===== config.mk =====
export PLATFORM = ihp-sg13g2
export DESIGN_NAME = agc_shift_ctrl_flat
export DESIGN_NICKNAME = d
export VERILOG_FILES = /design/src/rtl/agc_shift_ctrl_if.sv /design/src/rtl/agc_shift_ctrl.sv /design/src/flat_wrapper.sv
export SDC_FILE = /design/constraint.sdc
export NUM_CORES = 1
export LEC_CHECK = 0
export BUFFER_PORTS_ARGS = -buffer_cell sg13g2_buf_1
export CAP_MARGIN = 0
export CORE_ASPECT_RATIO = 0.5
export CORE_MARGIN = 30
export CORE_UTILIZATION = 40
export DETAILED_ROUTE_END_ITERATION = 16
export PLACE_DENSITY = 0.68
export SKIP_LAST_GASP = 1
export SLEW_MARGIN = 20
export SYNTH_ARGS = -nofsm -noshare
export SYNTH_HDL_FRONTEND = slang
export SYNTH_SLANG_ARGS = --single-unit

===== constraint.sdc =====
create_clock -name clk -period 4.7 [get_ports clk]
set_input_delay 0.47 -clock clk [delete_from_list [all_inputs] [get_ports clk]]
set_output_delay 0.47 -clock clk [all_outputs]
set_load 0.05 [all_outputs]

===== src/rtl/agc_shift_ctrl_if.sv =====
// Control/sample bus of the AGC shift controller: the sample stream tap and
// control inputs on one side, the shift coefficient and status on the other.
interface agc_shift_ctrl_if;
    logic        en;
    logic        hold;
    logic        din_valid;
    logic [47:0] din;
    logic [15:0] scaled_coeff;
    logic        coeff_valid;
    logic [5:0]  peak_pos;

    modport master (
        output en, hold, din_valid, din,
        input  scaled_coeff, coeff_valid, peak_pos
    );

    modport slave (
        input  en, hold, din_valid, din,
        output scaled_coeff, coeff_valid, peak_pos
    );
endinterface


===== src/rtl/agc_shift_ctrl.sv =====
// agc_shift_ctrl: tracks the peak magnitude of the 48-bit pre-gain stream over
// a window of 2**WIN_LOG2 valid samples and derives the requantiser left-shift.
module agc_shift_ctrl #(
    parameter int WIN_LOG2   = 10,
    parameter int HEADROOM   = 1,
    parameter int HYST       = 1,
    parameter int SHIFT_MAX  = 32,
    parameter int INIT_SHIFT = 16
) (
    input  logic            clk,
    input  logic            rst,
    agc_shift_ctrl_if.slave bus
);
    typedef enum logic [1:0] {IDLE, ACQ, CALC, UPD} state_t;

    localparam logic [46:0] MAG_SAT = '1;
    localparam int          TBASE   = 46 - HEADROOM;

    state_t              r_state, w_state_nxt;
    logic [47:0]         r_din;
    logic                r_din_vld;
    logic [WIN_LOG2-1:0] r_cnt;
    logic [46:0]         r_peak, r_snap, w_mag;
    logic [47:0]         w_neg;
    logic [5:0]          r_tgt, r_coeff, r_peak_pos, w_tgt, w_p;
    logic                r_cv, w_empty, w_sample, w_win_end, w_apply;
    int                  w_traw;

    // Accumulation runs in every non-IDLE state so CALC/UPD never stall samples.
    assign w_sample  = bus.en && (r_state != IDLE) && r_din_vld;
    assign w_win_end = w_sample && (r_cnt == '1);

    // Magnitude of the registered sample; -2**47 is the only value whose
    // negation stays negative, so it saturates to the largest magnitude.
    always_comb begin
        w_neg = 48'd0 - r_din;
        if (!r_din[47])
            w_mag = r_din[46:0];
        else if (w_neg[47])
            w_mag = MAG_SAT;
        else
            w_mag = w_neg[46:0];
    end

    // Priority-encode the window snapshot and clamp the resulting shift target.
    always_comb begin
        w_p     = 6'd0;
        w_empty = 1'b1;
        for (int i = 0; i < 47; i++) begin
            if (r_snap[i]) begin
                w_p     = 6'(i);
                w_empty = 1'b0;
            end
        end
        w_traw = TBASE - int'(w_p);
        if (w_empty || w_traw > SHIFT_MAX)
            w_tgt = 6'(SHIFT_MAX);
        else if (w_traw < 0)
            w_tgt = 6'd0;
        else
            w_tgt = 6'(w_traw);
    end

    // Decreases always go through; increases only beyond the hysteresis band.
    assign w_apply = (r_state == UPD) && !bus.hold &&
                     ((r_tgt < r_coeff) ||
                      ({1'b0, r_tgt} > ({1'b0, r_coeff} + 7'(HYST))));

    // State register.
    always_ff @(posedge clk or negedge rst) begin
        if (!rst) r_state <= IDLE;
        else      r_state <= w_state_nxt;
    end

    // Next-state logic; dropping en aborts from any state.
    always_comb begin
        w_state_nxt = r_state;
        if (!bus.en) begin
            w_state_nxt = IDLE;
        end else begin
            case (r_state)
                IDLE:    w_state_nxt = ACQ;
                ACQ:     if (w_win_end) w_state_nxt = CALC;
                CALC:    w_state_nxt = UPD;
                UPD:     w_state_nxt = ACQ;
                default: w_state_nxt = IDLE;
            endcase
        end
    end

    // Sample capture, window accumulation, target calculation and coefficient update.
    always_ff @(posedge clk or negedge rst) begin
        if (!rst) begin
            r_din      <= '0;
            r_din_vld  <= 1'b0;
            r_cnt      <= '0;
            r_peak     <= '0;
            r_snap     <= '0;
            r_tgt      <= '0;
            r_coeff    <= 6'(INIT_SHIFT);
            r_cv       <= 1'b0;
            r_peak_pos <= 6'h3F;
        end else if (!bus.en) begin
            // Window in flight is discarded; coefficient and peak_pos are kept.
            r_din_vld <= 1'b0;
            r_cnt     <= '0;
            r_peak    <= '0;
            r_snap    <= '0;
            r_cv      <= 1'b0;
        end else begin
            r_cv      <= 1'b0;
            r_din     <= bus.din;
            r_din_vld <= (r_state != IDLE) && bus.din_valid;
            if (w_sample) begin
                r_cnt <= r_cnt + 1'b1;
                if (w_win_end) begin
                    r_snap <= r_peak | w_mag;
                    r_peak <= '0;
                end else begin
                    r_peak <= r_peak | w_mag;
                end
            end
            if (r_state == CALC) begin
                r_tgt      <= w_tgt;
                r_peak_pos <= w_empty ? 6'h3F : w_p;
            end
            if (w_apply) begin
                r_coeff <= r_tgt;
                r_cv    <= 1'b1;
            end
        end
    end

    assign bus.scaled_coeff = {10'd0, r_coeff};
    assign bus.coeff_valid  = r_cv;
    assign bus.peak_pos     = r_peak_pos;
endmodule


===== src/flat_wrapper.sv =====
// flat-port wrapper written by rule: the top's interface ports become plain ports
module agc_shift_ctrl_flat 
#(
    parameter int WIN_LOG2   = 10,
    parameter int HEADROOM   = 1,
    parameter int HYST       = 1,
    parameter int SHIFT_MAX  = 32,
    parameter int INIT_SHIFT = 16
)
  (clk, rst, bus_en, bus_hold, bus_din_valid, bus_din, bus_scaled_coeff, bus_coeff_valid, bus_peak_pos);
  agc_shift_ctrl_if bus_i ();
  input  logic clk;
  input  logic rst;
  input wire logic [$bits(bus_i.en)-1:0] bus_en;
  input wire logic [$bits(bus_i.hold)-1:0] bus_hold;
  input wire logic [$bits(bus_i.din_valid)-1:0] bus_din_valid;
  input wire logic [$bits(bus_i.din)-1:0] bus_din;
  output wire logic [$bits(bus_i.scaled_coeff)-1:0] bus_scaled_coeff;
  output wire logic [$bits(bus_i.coeff_valid)-1:0] bus_coeff_valid;
  output wire logic [$bits(bus_i.peak_pos)-1:0] bus_peak_pos;
  assign bus_i.en = bus_en;
  assign bus_i.hold = bus_hold;
  assign bus_i.din_valid = bus_din_valid;
  assign bus_i.din = bus_din;
  assign bus_scaled_coeff = bus_i.scaled_coeff;
  assign bus_coeff_valid = bus_i.coeff_valid;
  assign bus_peak_pos = bus_i.peak_pos;
  agc_shift_ctrl #(.WIN_LOG2(WIN_LOG2), .HEADROOM(HEADROOM), .HYST(HYST), .SHIFT_MAX(SHIFT_MAX), .INIT_SHIFT(INIT_SHIFT)) u_core (.clk(clk), .rst(rst), .bus(bus_i));
endmodule

==> impl_results.md, run 1 <==
- Largest net degree at the start of global routing: 17
- Yosys warning total: 1
- Power Total: 4.44 mW
- CP required: 4860 ps
- Cts repair resizes: 0
- CP bufs+invs: 4
- MaxCap Viol Count: 0
- Final Cycle Share: 0.515
- DRT Pass-1 Iters: 5
- Root Buffer: buf_16
- Final wirelength: 35.7 mm
- Power Density: 227 nW/µm²
- Critical-path top delay cell: or4_1
- Row Count: 38
- Status: finished with violations
- CP Class: reg2reg
- Finished Cell Area: 19500 µm²
- Final Max Tran Viols: 0
- Synth area leader: dfrbpq_1
- Peak VDD IR: 2.90 mV
- # nets final: 1206
- Area of placed instances: 17200 µm²
- P_leak: 1510 nW
- TNS Setup: 0 ps
- Top_reg_cell synth: dfrbpq_1
- CTS Sinks: 174
- Crit path max-delay family: simple AND/OR/NAND/NOR gates
- Vias in the first global route: 7916
- Routed Antenna Nets: 0
- Max clock buf depth: 3
- DR vias: 7774
- Hold Crit Class: reg2reg
- Clock Skews: 6.07 ps
- Final HPWL DP: 27.8 mm
- Sequential fraction of the synthesis area: 0.506
- Pins over their fanout limit: 1
- Height of the chip: 205 µm
- Clock Pin Slew Worst Setup and Hold Paths: 20 ps
- Final hold viol count: 0
- RD Place Congestion: 0.495
- Critical path arrival: 2580 ps
- Crit start category: register
- Slew HR: 0.825
- Worst path max stage delay: 300 ps
- First DRT Iteration DRCs: 497
- Routed len/inst: 30.6 µm
- Unrepaired setup endpoints after global routing: false
- GRT Overall Usage: 0.0644
- Global-route wire length before repair: 54.6 mm
- Clock latency on the worst-skew pair: 290 ps
- Setup slack after placement: 2340 ps
- Crit path cell chain: or4_1, or2_1, nor4_2, and3_1, and2_2, buf_1, buf_1, buf_1, buf_1, nor3_1, a21oi_1
- Initial antenna violation count: 0
- ANT cells: 0
- CTS Hold Buffers Added: 0
- # IOs: 76
- Fin crit period: 2420 ps
- Minimum hold slack: 286 ps
- Tap cells: 0
- Top cell type's share of synthesized area: 0.506
- Synthesized cell area: 16800 µm²
- Die Width: 350 µm
- Initial core utilization: 0.405
- Gate Count Post-Synth: 1015
- DRC: 0
- Total CTS buffers: 49
- CTS tree: done
- Post-CTS setup buffers: 0
- Die ar.: 71800 µm²
- Fin worst setup slack: 2280 ps
- Avg Vias per Cell: 6.67
- Syn Area/Cell: 16.6 µm²
- Max Freq: 413 MHz
- Share of layout cells above drive strength 1: 0.0472
- Dominant cell by count in the synthesized netlist: dfrbpq_1
- Most instantiated cells after synthesis: 174 x dfrbpq_1, 132 x o21ai_1, 89 x nor2_1
- Post-synthesis register bit count: 174
- Crit. End Element: register
- H-tree levels: 5
- Main area contributors after synthesis: dfrbpq_1 51%, o21ai_1 7.1%, mux2_1 5.4%
- Grt total ovfl: 0
- Violated checks: max-fanout violations
- Area delta synth->final: 16.0%
- Final-report setup violation count: 0
- Core area: 41600 µm²
- Crit path max fanout: 8
- PortBufs: 65
- Filler Cell Count: 2369
- Cell variety after synth: 34
- CP dominant cell by count: buf_1
- Worst-Margin Slew: 438 ps
per-layer routing:
layer	global-route usage	wire [µm]
Metal5	0	17
Metal4	0.000415	1120
Metal3	0.112	17000
Metal2	0.149	17500
report_power, final:
part,switching [mW],internal [mW]
sequential,0.0384,2.06
combinational,0.155,0.0852
clock,0.580,1.52
registers in the layout, summed over array words and instances (netlist names):
name                    flops
u_core.r_din               48
u_core.r_peak              47
u_core.r_snap              47
u_core.r_cnt               10
u_core.bus.peak_pos         6
u_core.r_coeff              6
u_core.r_tgt                6
u_core.r_state              2
u_core.bus.coeff_valid      1
u_core.r_din_vld            1
worst reg2reg max path: stages, from the launching register on:
cell and delay [ps]:
dfrbpq_1 230, or4_1 300, or2_1 200, nor4_2 220, and3_1 260, and2_2 190, buf_1 150, buf_1 220
buf_1 200, buf_1 160, nor3_1 70, a21oi_1 80
path summary, 6_finish.rpt:
check                                        from                     end  slack (ps)  depth (start not counted)
setup / recovery                  u_core.r_din[0]       u_core.r_snap[35]        2280                         11
hold / removal             u_core.bus.peak_pos[2]  u_core.bus.peak_pos[2]         290                          2
setup reg to reg                  u_core.r_din[0]       u_core.r_snap[35]        2280                         11
hold reg to reg            u_core.bus.peak_pos[2]  u_core.bus.peak_pos[2]         290                          2
max in group asynchronous                     rst         u_core.r_cnt[0]        3010                          6
min in group asynchronous                     rst         u_core.r_din[6]         510                          1
per-stage QoR:
stage / util / cells
after floorplan: - / 1024
after global placement: 0.414 / 1102
after detailed placement: 0.414 / 1102
after CTS: 0.470 / 1165
after global routing: 0.470 / 1165
final: 0.470 / 1165
cell usage in the layout (no fill, tap or decap), drive strengths merged, types with 16 or more instances in the layout:
| cell | instances |
|---|---|
| xnor2 | 33 |
| o21ai | 132 |
| nand3 | 25 |
| nand2b | 16 |
| nor2 | 89 |
| xor2 | 17 |
| buf | 205 |
| mux2 | 50 |
| or2 | 22 |
| dfrbpq | 174 |
| and2 | 18 |
| nand2 | 71 |
| nor4 | 34 |
| inv | 56 |
| nor3 | 66 |
| a21oi | 84 |
kinds of logic (layout without fill, tap and decap cells):
group | count (synthesis) | after routing | share of synthesized area
xor+xnor | 50 | 50 | 0.0431
mux | 50 | 50 | 0.0539
simple gates | 381 | 381 | 0.200
buf+inv | 120 | 261 | 0.0613
compound gates | 239 | 239 | 0.135
other cells | 1 | 10 | 0.000431
flops | 174 | 174 | 0.506
cell type report:
class,instances,area [µm²],share of cell area
clock buffers,49,2220,0.114
tie cells,10,72.6,0.00372
inverters,42,229,0.0117
multi-input cells,720,7270,0.372
flip-flops and latches,174,8520,0.436
clock inverters,14,76.2,0.00390
repair buffers,156,1130,0.0580
Power figures use the tool's default switching activity.
==> inputs of run 2 (changes only) <==
==> constraint.sdc (replaced) <==
create_clock -name clk -period 2.3 [get_ports clk]
set_input_delay 0.23 -clock clk [delete_from_list [all_inputs] [get_ports clk]]
set_output_delay 0.23 -clock clk [all_outputs]
set_load 0.05 [all_outputs]
==> run 2 against run 1 <==
The run still ends with max-fanout violations unresolved; cell count rose by 1.3%; global-route usage is essentially flat; cell area up 0.62%; setup slack worse by 2100 ps; via count shrank 0.66%; combinational power rose by 100%; die area stayed put; sequential power increased by 100%; non-clock buffer count is 15 higher; maximum frequency grew 16%.
==> impl_results.md, run 2 (same netlist as run 1, synthesis figures left out) <==
- H-tree levels: 5 (unchanged)
- # nets final: 1221 (+1.2%)
- Fin worst setup slack: 214 ps (-2060 ps)
- Row Count: 38 (unchanged)
- Final wirelength: 35.6 mm (-0.17%)
- Psw: 1.57 mW (+100%)
- Unrepaired setup endpoints after global routing: false
- Final HPWL DP: 27.9 mm (+0.27%)
- # IOs: 76 (unchanged)
- CTS Sinks: 174 (unchanged)
- CTS Hold Buffers Added: 0 (unchanged)
- Largest net degree at the start of global routing: 17 (unchanged)
- Crit. End Element: register
- Most flops, register: u_core.r_din
- Dpl cells: 1117 (+1.4%)
- Status: finished with violations
- Worst-Margin Slew: 564 ps (+126 ps)
- Max Freq: 479 MHz (+16%)
- DRT Pass-1 Iters: 4 (-1)
- Share of layout cells above drive strength 1: 0.0525 (+0.00533)
- Clock Power Share: 0.473 (about the same)
- Final Cycle Share: 0.907 (+0.392)
- CP required: 2440 ps (-2420 ps)
- Layout Utilization: 0.473 (+0.00292)
- Max clock buf depth: 3 (unchanged)
- Clock Skews: 14.0 ps (+7.96 ps)
- Global-route wire length before repair: 54.6 mm (about the same)
- Setup slack after placement: 330 ps (-2010 ps)
- Root Buffer: buf_16
- Avg Vias per Cell: 6.54 (-1.9%)
- First DRT Iteration DRCs: 379 (-24%)
- RD Place Congestion: 0.492 (-0.55%)
- Most common cell after layout, fill and taps aside: dfrbpq_1
- P_int: 7.49 mW (+100%)
- Violated checks: max-fanout violations
- Initial antenna violation count: 0 (unchanged)
- Hold Crit Class: in2reg
- Minimum hold slack: 106 ps (-180 ps)
- MaxCap Viol Count: 0 (unchanged)
- Clock latency on the worst-skew pair: 300 ps (about the same)
- Routed len/inst: 30.2 µm (-1.4%)
- DR vias: 7723 (-0.66%)
- ANT cells: 0 (unchanged)
- Power Total: 9.06 mW (+100%)
- CP Class: reg2reg
- Crit path max-delay family: simple AND/OR/NAND/NOR gates
- Crit start category: register
- CP bufs+invs: 2 (-2)
- Final Max Tran Viols: 0 (unchanged)
- Initial core utilization: 0.405 (unchanged)
- Critical path arrival: 2220 ps (-360 ps)
- Largest regs: u_core.r_din x48, u_core.r_peak x47, u_core.r_snap x47
- Total CTS buffers: 49 (unchanged)
- Max reg flops: 48 (unchanged)
- Critical-path top delay cell: nor4_2
- TNS Setup: 0 ps (unchanged)
- Finished Cell Area: 19700 µm² (+0.62%)
- Die ar.: 71800 µm² (unchanged)
- Routed Antenna Nets: 0 (unchanged)
- Die Width: 350 µm (unchanged)
- Slew HR: 0.775 (-0.0502)
- Core area: 41600 µm² (unchanged)
- Clock Pin Slew Worst Setup and Hold Paths: 20 ps (about the same)
- Vias in the first global route: 7997 (+1.0%)
- P_leak: 1510 nW (-0.56%)
- Power Density: 461 nW/µm² (+100%)
- Area of placed instances: 17400 µm² (+0.71%)
- DRC: 0 (unchanged)
- Peak VDD IR: 9.92 mV (+240%)
- Final hold viol count: 0 (unchanged)
- Area delta synth->final: 16.7%
- CTS tree: done
- PortBufs: 65 (unchanged)
- Grt total ovfl: 0 (unchanged)
- Worst path max stage delay: 310 ps (about the same)
- Post-CTS setup buffers: 0 (unchanged)
- Post-layout instance count excluding filler cells: 1180 (+1.3%)
- Gate power share: 0.053 (about the same)
- Sw Ratio: 0.173 (-0.00112)
- Height of the chip: 205 µm (unchanged)
- Fin crit period: 2090 ps (-336 ps)
- Crit path max fanout: 8 (unchanged)
- GRT Overall Usage: 0.0645 (+0.000105)
- Tap cells: 0 (unchanged)
- Reg power frac: 0.474 (about the same)
- Crit path cell chain: or4_1, or2_1, nor4_2, and3_1, and2_2, buf_2, buf_1, nor3_1, o21ai_1
- Most frequent cells in the layout: 174 x dfrbpq_1, 164 x buf_1, 132 x o21ai_1, 89 x nor2_1, 84 x a21oi_1
- Pins over their fanout limit: 1 (unchanged)
- Final-report setup violation count: 0 (unchanged)
- Cts repair resizes: 0 (unchanged)
## run 2: cell types whose count changed in the layout (fill, tap and decap cells not counted), sizes merged
cell and change:
buf +15
## run 2: power by group through the flow
stage          clock [mW]  combinational [mW]  sequential (mW)
2_1_floorplan           0               0.314             4.28
3_3_place_gp            0               0.463             4.31
5_1_grt              4.44               0.531             4.30
4_1_cts              4.30               0.480             4.29
6_report             4.29               0.482             4.29
3_5_place_dp            0               0.473             4.32
## run 2: final cells by class
cell class              count  area, µm²
multi-input cells         720       7270
fillers                  2360      21900
flip-flops and latches    174       8520
inverters                  42        229
clock inverters            14       76.2
clock buffers              49       2220
tie cells                  10       72.6
repair buffers            171       1250
## run 2: worst register-to-register path, delay by kind of cell (launching register included)
kind            cells  stage delay, ps
flops               1             220
buf+inv             2             280
compound gates      1             150
simple gates        6            1290
## run 2: layer usage
layer,wire (µm),up-vias,GRT usage
Metal5,60,-,0
Metal4,875,2,0.000296
Metal3,17200,143,0.115
Metal2,17500,3612,0.145
Metal1,-,3966,-
## run 2: final timing paths
| check | startpoint | cells past startpoint | slack (ps) | to |
|---|---|---|---|---|
| setup / recovery | u_core.r_din[0] | 9 | 210 | u_core.r_peak[9] |
| hold / removal | bus_din[11] | 3 | 110 | u_core.r_din[11] |
| setup reg to reg | u_core.r_din[0] | 9 | 210 | u_core.r_peak[9] |
| hold reg to reg | u_core.r_peak[38] | 2 | 280 | u_core.r_peak[38] |
| max in group asynchronous | rst | 4 | 1250 | u_core.r_peak[36] |
| min in group asynchronous | rst | 1 | 340 | u_core.r_peak[20] |
==> inputs of run 3 (changes only) <==
--- a/config.mk
+++ b/config.mk
@@ -12,6 +12,7 @@
 export CORE_UTILIZATION = 40
 export DETAILED_ROUTE_END_ITERATION = 16
 export PLACE_DENSITY = 0.68
+export REMOVE_ABC_BUFFERS = 1
 export SKIP_LAST_GASP = 1
 export SLEW_MARGIN = 20
 export SYNTH_ARGS = -nofsm -noshare
==> run 3 against run 2 <==
The flow still finishes with violations (max-fanout violations); maximum frequency decreased by 3.5%; clock skew is 9.2 ps lower; global-route usage fell by 0.22 points; worst hold slack got worse by 7.8 ps; setup slack got worse by 75 ps; clock power hardly changed; largest power group unchanged; highest routed layer unchanged.
==> impl_results.md, run 3 (same netlist as run 1, synthesis figures left out) <==
- Max Freq: 463 MHz (-3.5%)
- Root Buffer: buf_16
- GRT Metal4 Usage: 0.000652 (+0.000356)
- GR Util Metal2: 0.144 (-0.000948)
- Post-CTS setup buffers: 0 (unchanged)
- Status: finished with violations
- DRC: 0 (unchanged)
- Core area: 41600 µm² (unchanged)
- RD Place Congestion: 0.498 (+1.3%)
- Peak VDD IR: 7.99 mV (-19%)
- Avg Vias per Cell: 6.54 (about the same)
- Clock Pin Slew Worst Setup and Hold Paths: 20 ps (about the same)
- Violated checks: max-fanout violations
- Max reg flops: 48 (unchanged)
- Metal3 usage: 0.108 (-0.00741)
- Final hold viol count: 0 (unchanged)
- PortBufs: 65 (unchanged)
- CTS tree: done
- Cts repair resizes: 0 (unchanged)
- Critical path arrival: 2310 ps (+90 ps)
- # IOs: 76 (unchanged)
- GRT Overall Usage: 0.0623 (-0.00221)
- Setup slack after placement: 157 ps (-172 ps)
- Vias in the first global route: 8051 (+0.68%)
- Global-route wire length before repair: 53.4 mm (-2.3%)
- Reg power frac: 0.476 (+0.002)
- Final Max Tran Viols: 0 (unchanged)
- Clock latency on the worst-skew pair: 290 ps (about the same)
- First DRT Iteration DRCs: 345 (-9.0%)
- Pins over their fanout limit: 1 (unchanged)
- Power Density: 457 nW/µm² (-0.80%)
- CTS Sinks: 174 (unchanged)
- Row Count: 38 (unchanged)
- Largest net degree at the start of global routing: 17 (unchanged)
- Most frequent cells in the layout: 174 x dfrbpq_1, 161 x buf_1, 132 x o21ai_1, 89 x nor2_1, 84 x a21oi_1
- Layout Utilization: 0.474 (+0.00118)
- Area of placed instances: 17400 µm² (+0.28%)
- Routed Antenna Nets: 0 (unchanged)
- Slew HR: 0.827 (+0.0523)
- P_int: 7.49 mW (about the same)
- # nets final: 1223 (+0.16%)
- Share of layout cells above drive strength 1: 0.0567 (+0.00414)
- Initial antenna violation count: 0 (unchanged)
- Clock Skews: 4.80 ps (-9.23 ps)
- Fin worst setup slack: 138 ps (-75.3 ps)
- Psw: 1.52 mW (-3.2%)
- Unrepaired setup endpoints after global routing: false
- P_leak: 1500 nW (-0.45%)
- Worst-Margin Slew: 433 ps (-131 ps)
- DRT Pass-1 Iters: 5 (+1)
- Gate power share: 0.050 (-0.003)
- Clock Power Share: 0.474 (about the same)
- Final HPWL DP: 26.1 mm (-6.2%)
- Most flops, register: u_core.r_din
- Hold Crit Class: in2reg
- Crit start category: register
- Final wirelength: 34.2 mm (-4.2%)
- TNS Setup: 0 ps (unchanged)
- MaxCap Viol Count: 0 (unchanged)
- DR vias: 7734 (+0.14%)
- Most Crowded Layer GR: Metal2
- Finished Cell Area: 19700 µm² (+0.25%)
- Final Cycle Share: 0.940 (+0.0327)
- Total CTS buffers: 49 (unchanged)
- Max clock buf depth: 3 (unchanged)
- Routed len/inst: 28.9 µm (-4.4%)
- Die Width: 350 µm (unchanged)
- H-tree levels: 5 (unchanged)
- CP required: 2440 ps (about the same)
- Largest regs: u_core.r_din x48, u_core.r_peak x47, u_core.r_snap x47
- Crit path max fanout: 8 (unchanged)
- Die ar.: 71800 µm² (unchanged)
- Grt total ovfl: 0 (unchanged)
- Tap cells: 0 (unchanged)
- Area delta synth->final: 17.0%
- Fin crit period: 2160 ps (+75.3 ps)
- Final-report setup violation count: 0 (unchanged)
- Height of the chip: 205 µm (unchanged)
- Most common cell after layout, fill and taps aside: dfrbpq_1
- Crit. End Element: register
- Sw Ratio: 0.169 (-0.00463)
- CP Class: reg2reg
- Minimum hold slack: 98.2 ps (-7.83 ps)
- ANT cells: 0 (unchanged)
- Initial core utilization: 0.405 (unchanged)
[run 3: final timing paths]
kind / from / to / slack [ps] / cells after the start
setup / recovery: u_core.r_din[0] / u_core.r_snap[32] / 140 / 10
setup reg to reg: u_core.r_din[0] / u_core.r_snap[32] / 140 / 10
max in group asynchronous: rst / u_core.r_peak[33] / 1320 / 4
hold / removal: bus_din_valid / u_core.r_din_vld / 100 / 2
hold reg to reg: u_core.bus.peak_pos[2] / u_core.bus.peak_pos[2] / 280 / 2
min in group asynchronous: rst / u_core.r_peak[11] / 310 / 1
[run 3: cell type report]
| class | instances | area [µm²] |
|---|---|---|
| Clock inverter | 14 | 76.2 |
| Timing Repair Buffer | 173 | 1300 |
| Inverter | 42 | 229 |
| Sequential cell | 174 | 8520 |
| Multi-Input combinational cell | 720 | 7270 |
| Fill cell | 2375 | 21900 |
| Tie cell | 10 | 72.6 |
| Clock buffer | 49 | 2220 |
[run 3: metal layers]
layer	share of wire	routed length, µm	up-vias
Metal4	0.022	765	2
Metal5	0.0013	44	-
Metal1	-	-	3968
Metal3	0.47	16000	162
Metal2	0.51	17300	3602
[run 3: power by group through the flow]
stage	Sequential (mW)	Clock [mW]	Combinational [mW]
6_report	4.28	4.27	0.451
2_1_floorplan	4.30	0	0.268
4_1_cts	4.28	4.30	0.450
5_1_grt	4.29	4.44	0.500
3_5_place_dp	4.31	0	0.444
3_3_place_gp	4.31	0	0.435
[run 3: worst max-delay path, cell delays in order, from the launching register on]
cell,delay [ps]
dfrbpq_1,220
or4_1,310
or2_1,220
nor4_2,210
and3_1,190
and2_2,180
buf_4,130
buf_1,180
buf_2,190
nor3_2,50
a221oi_1,130
[run 3: timing repair]
item / 4_1_cts / 5_1_grt
endpoints found under the hold margin: 0 / 0
hold buffers: 0 / 0
setup endpoints to repair: 0 / 1
[run 3: stage by stage]
step | cells | total power, mW
floorplan | 946 | 4.57
global placement | 1118 | 4.74
detailed placement | 1119 | 4.75
CTS | 1182 | 9.04
global route | 1182 | 9.24
finish | 1182 | 9.01
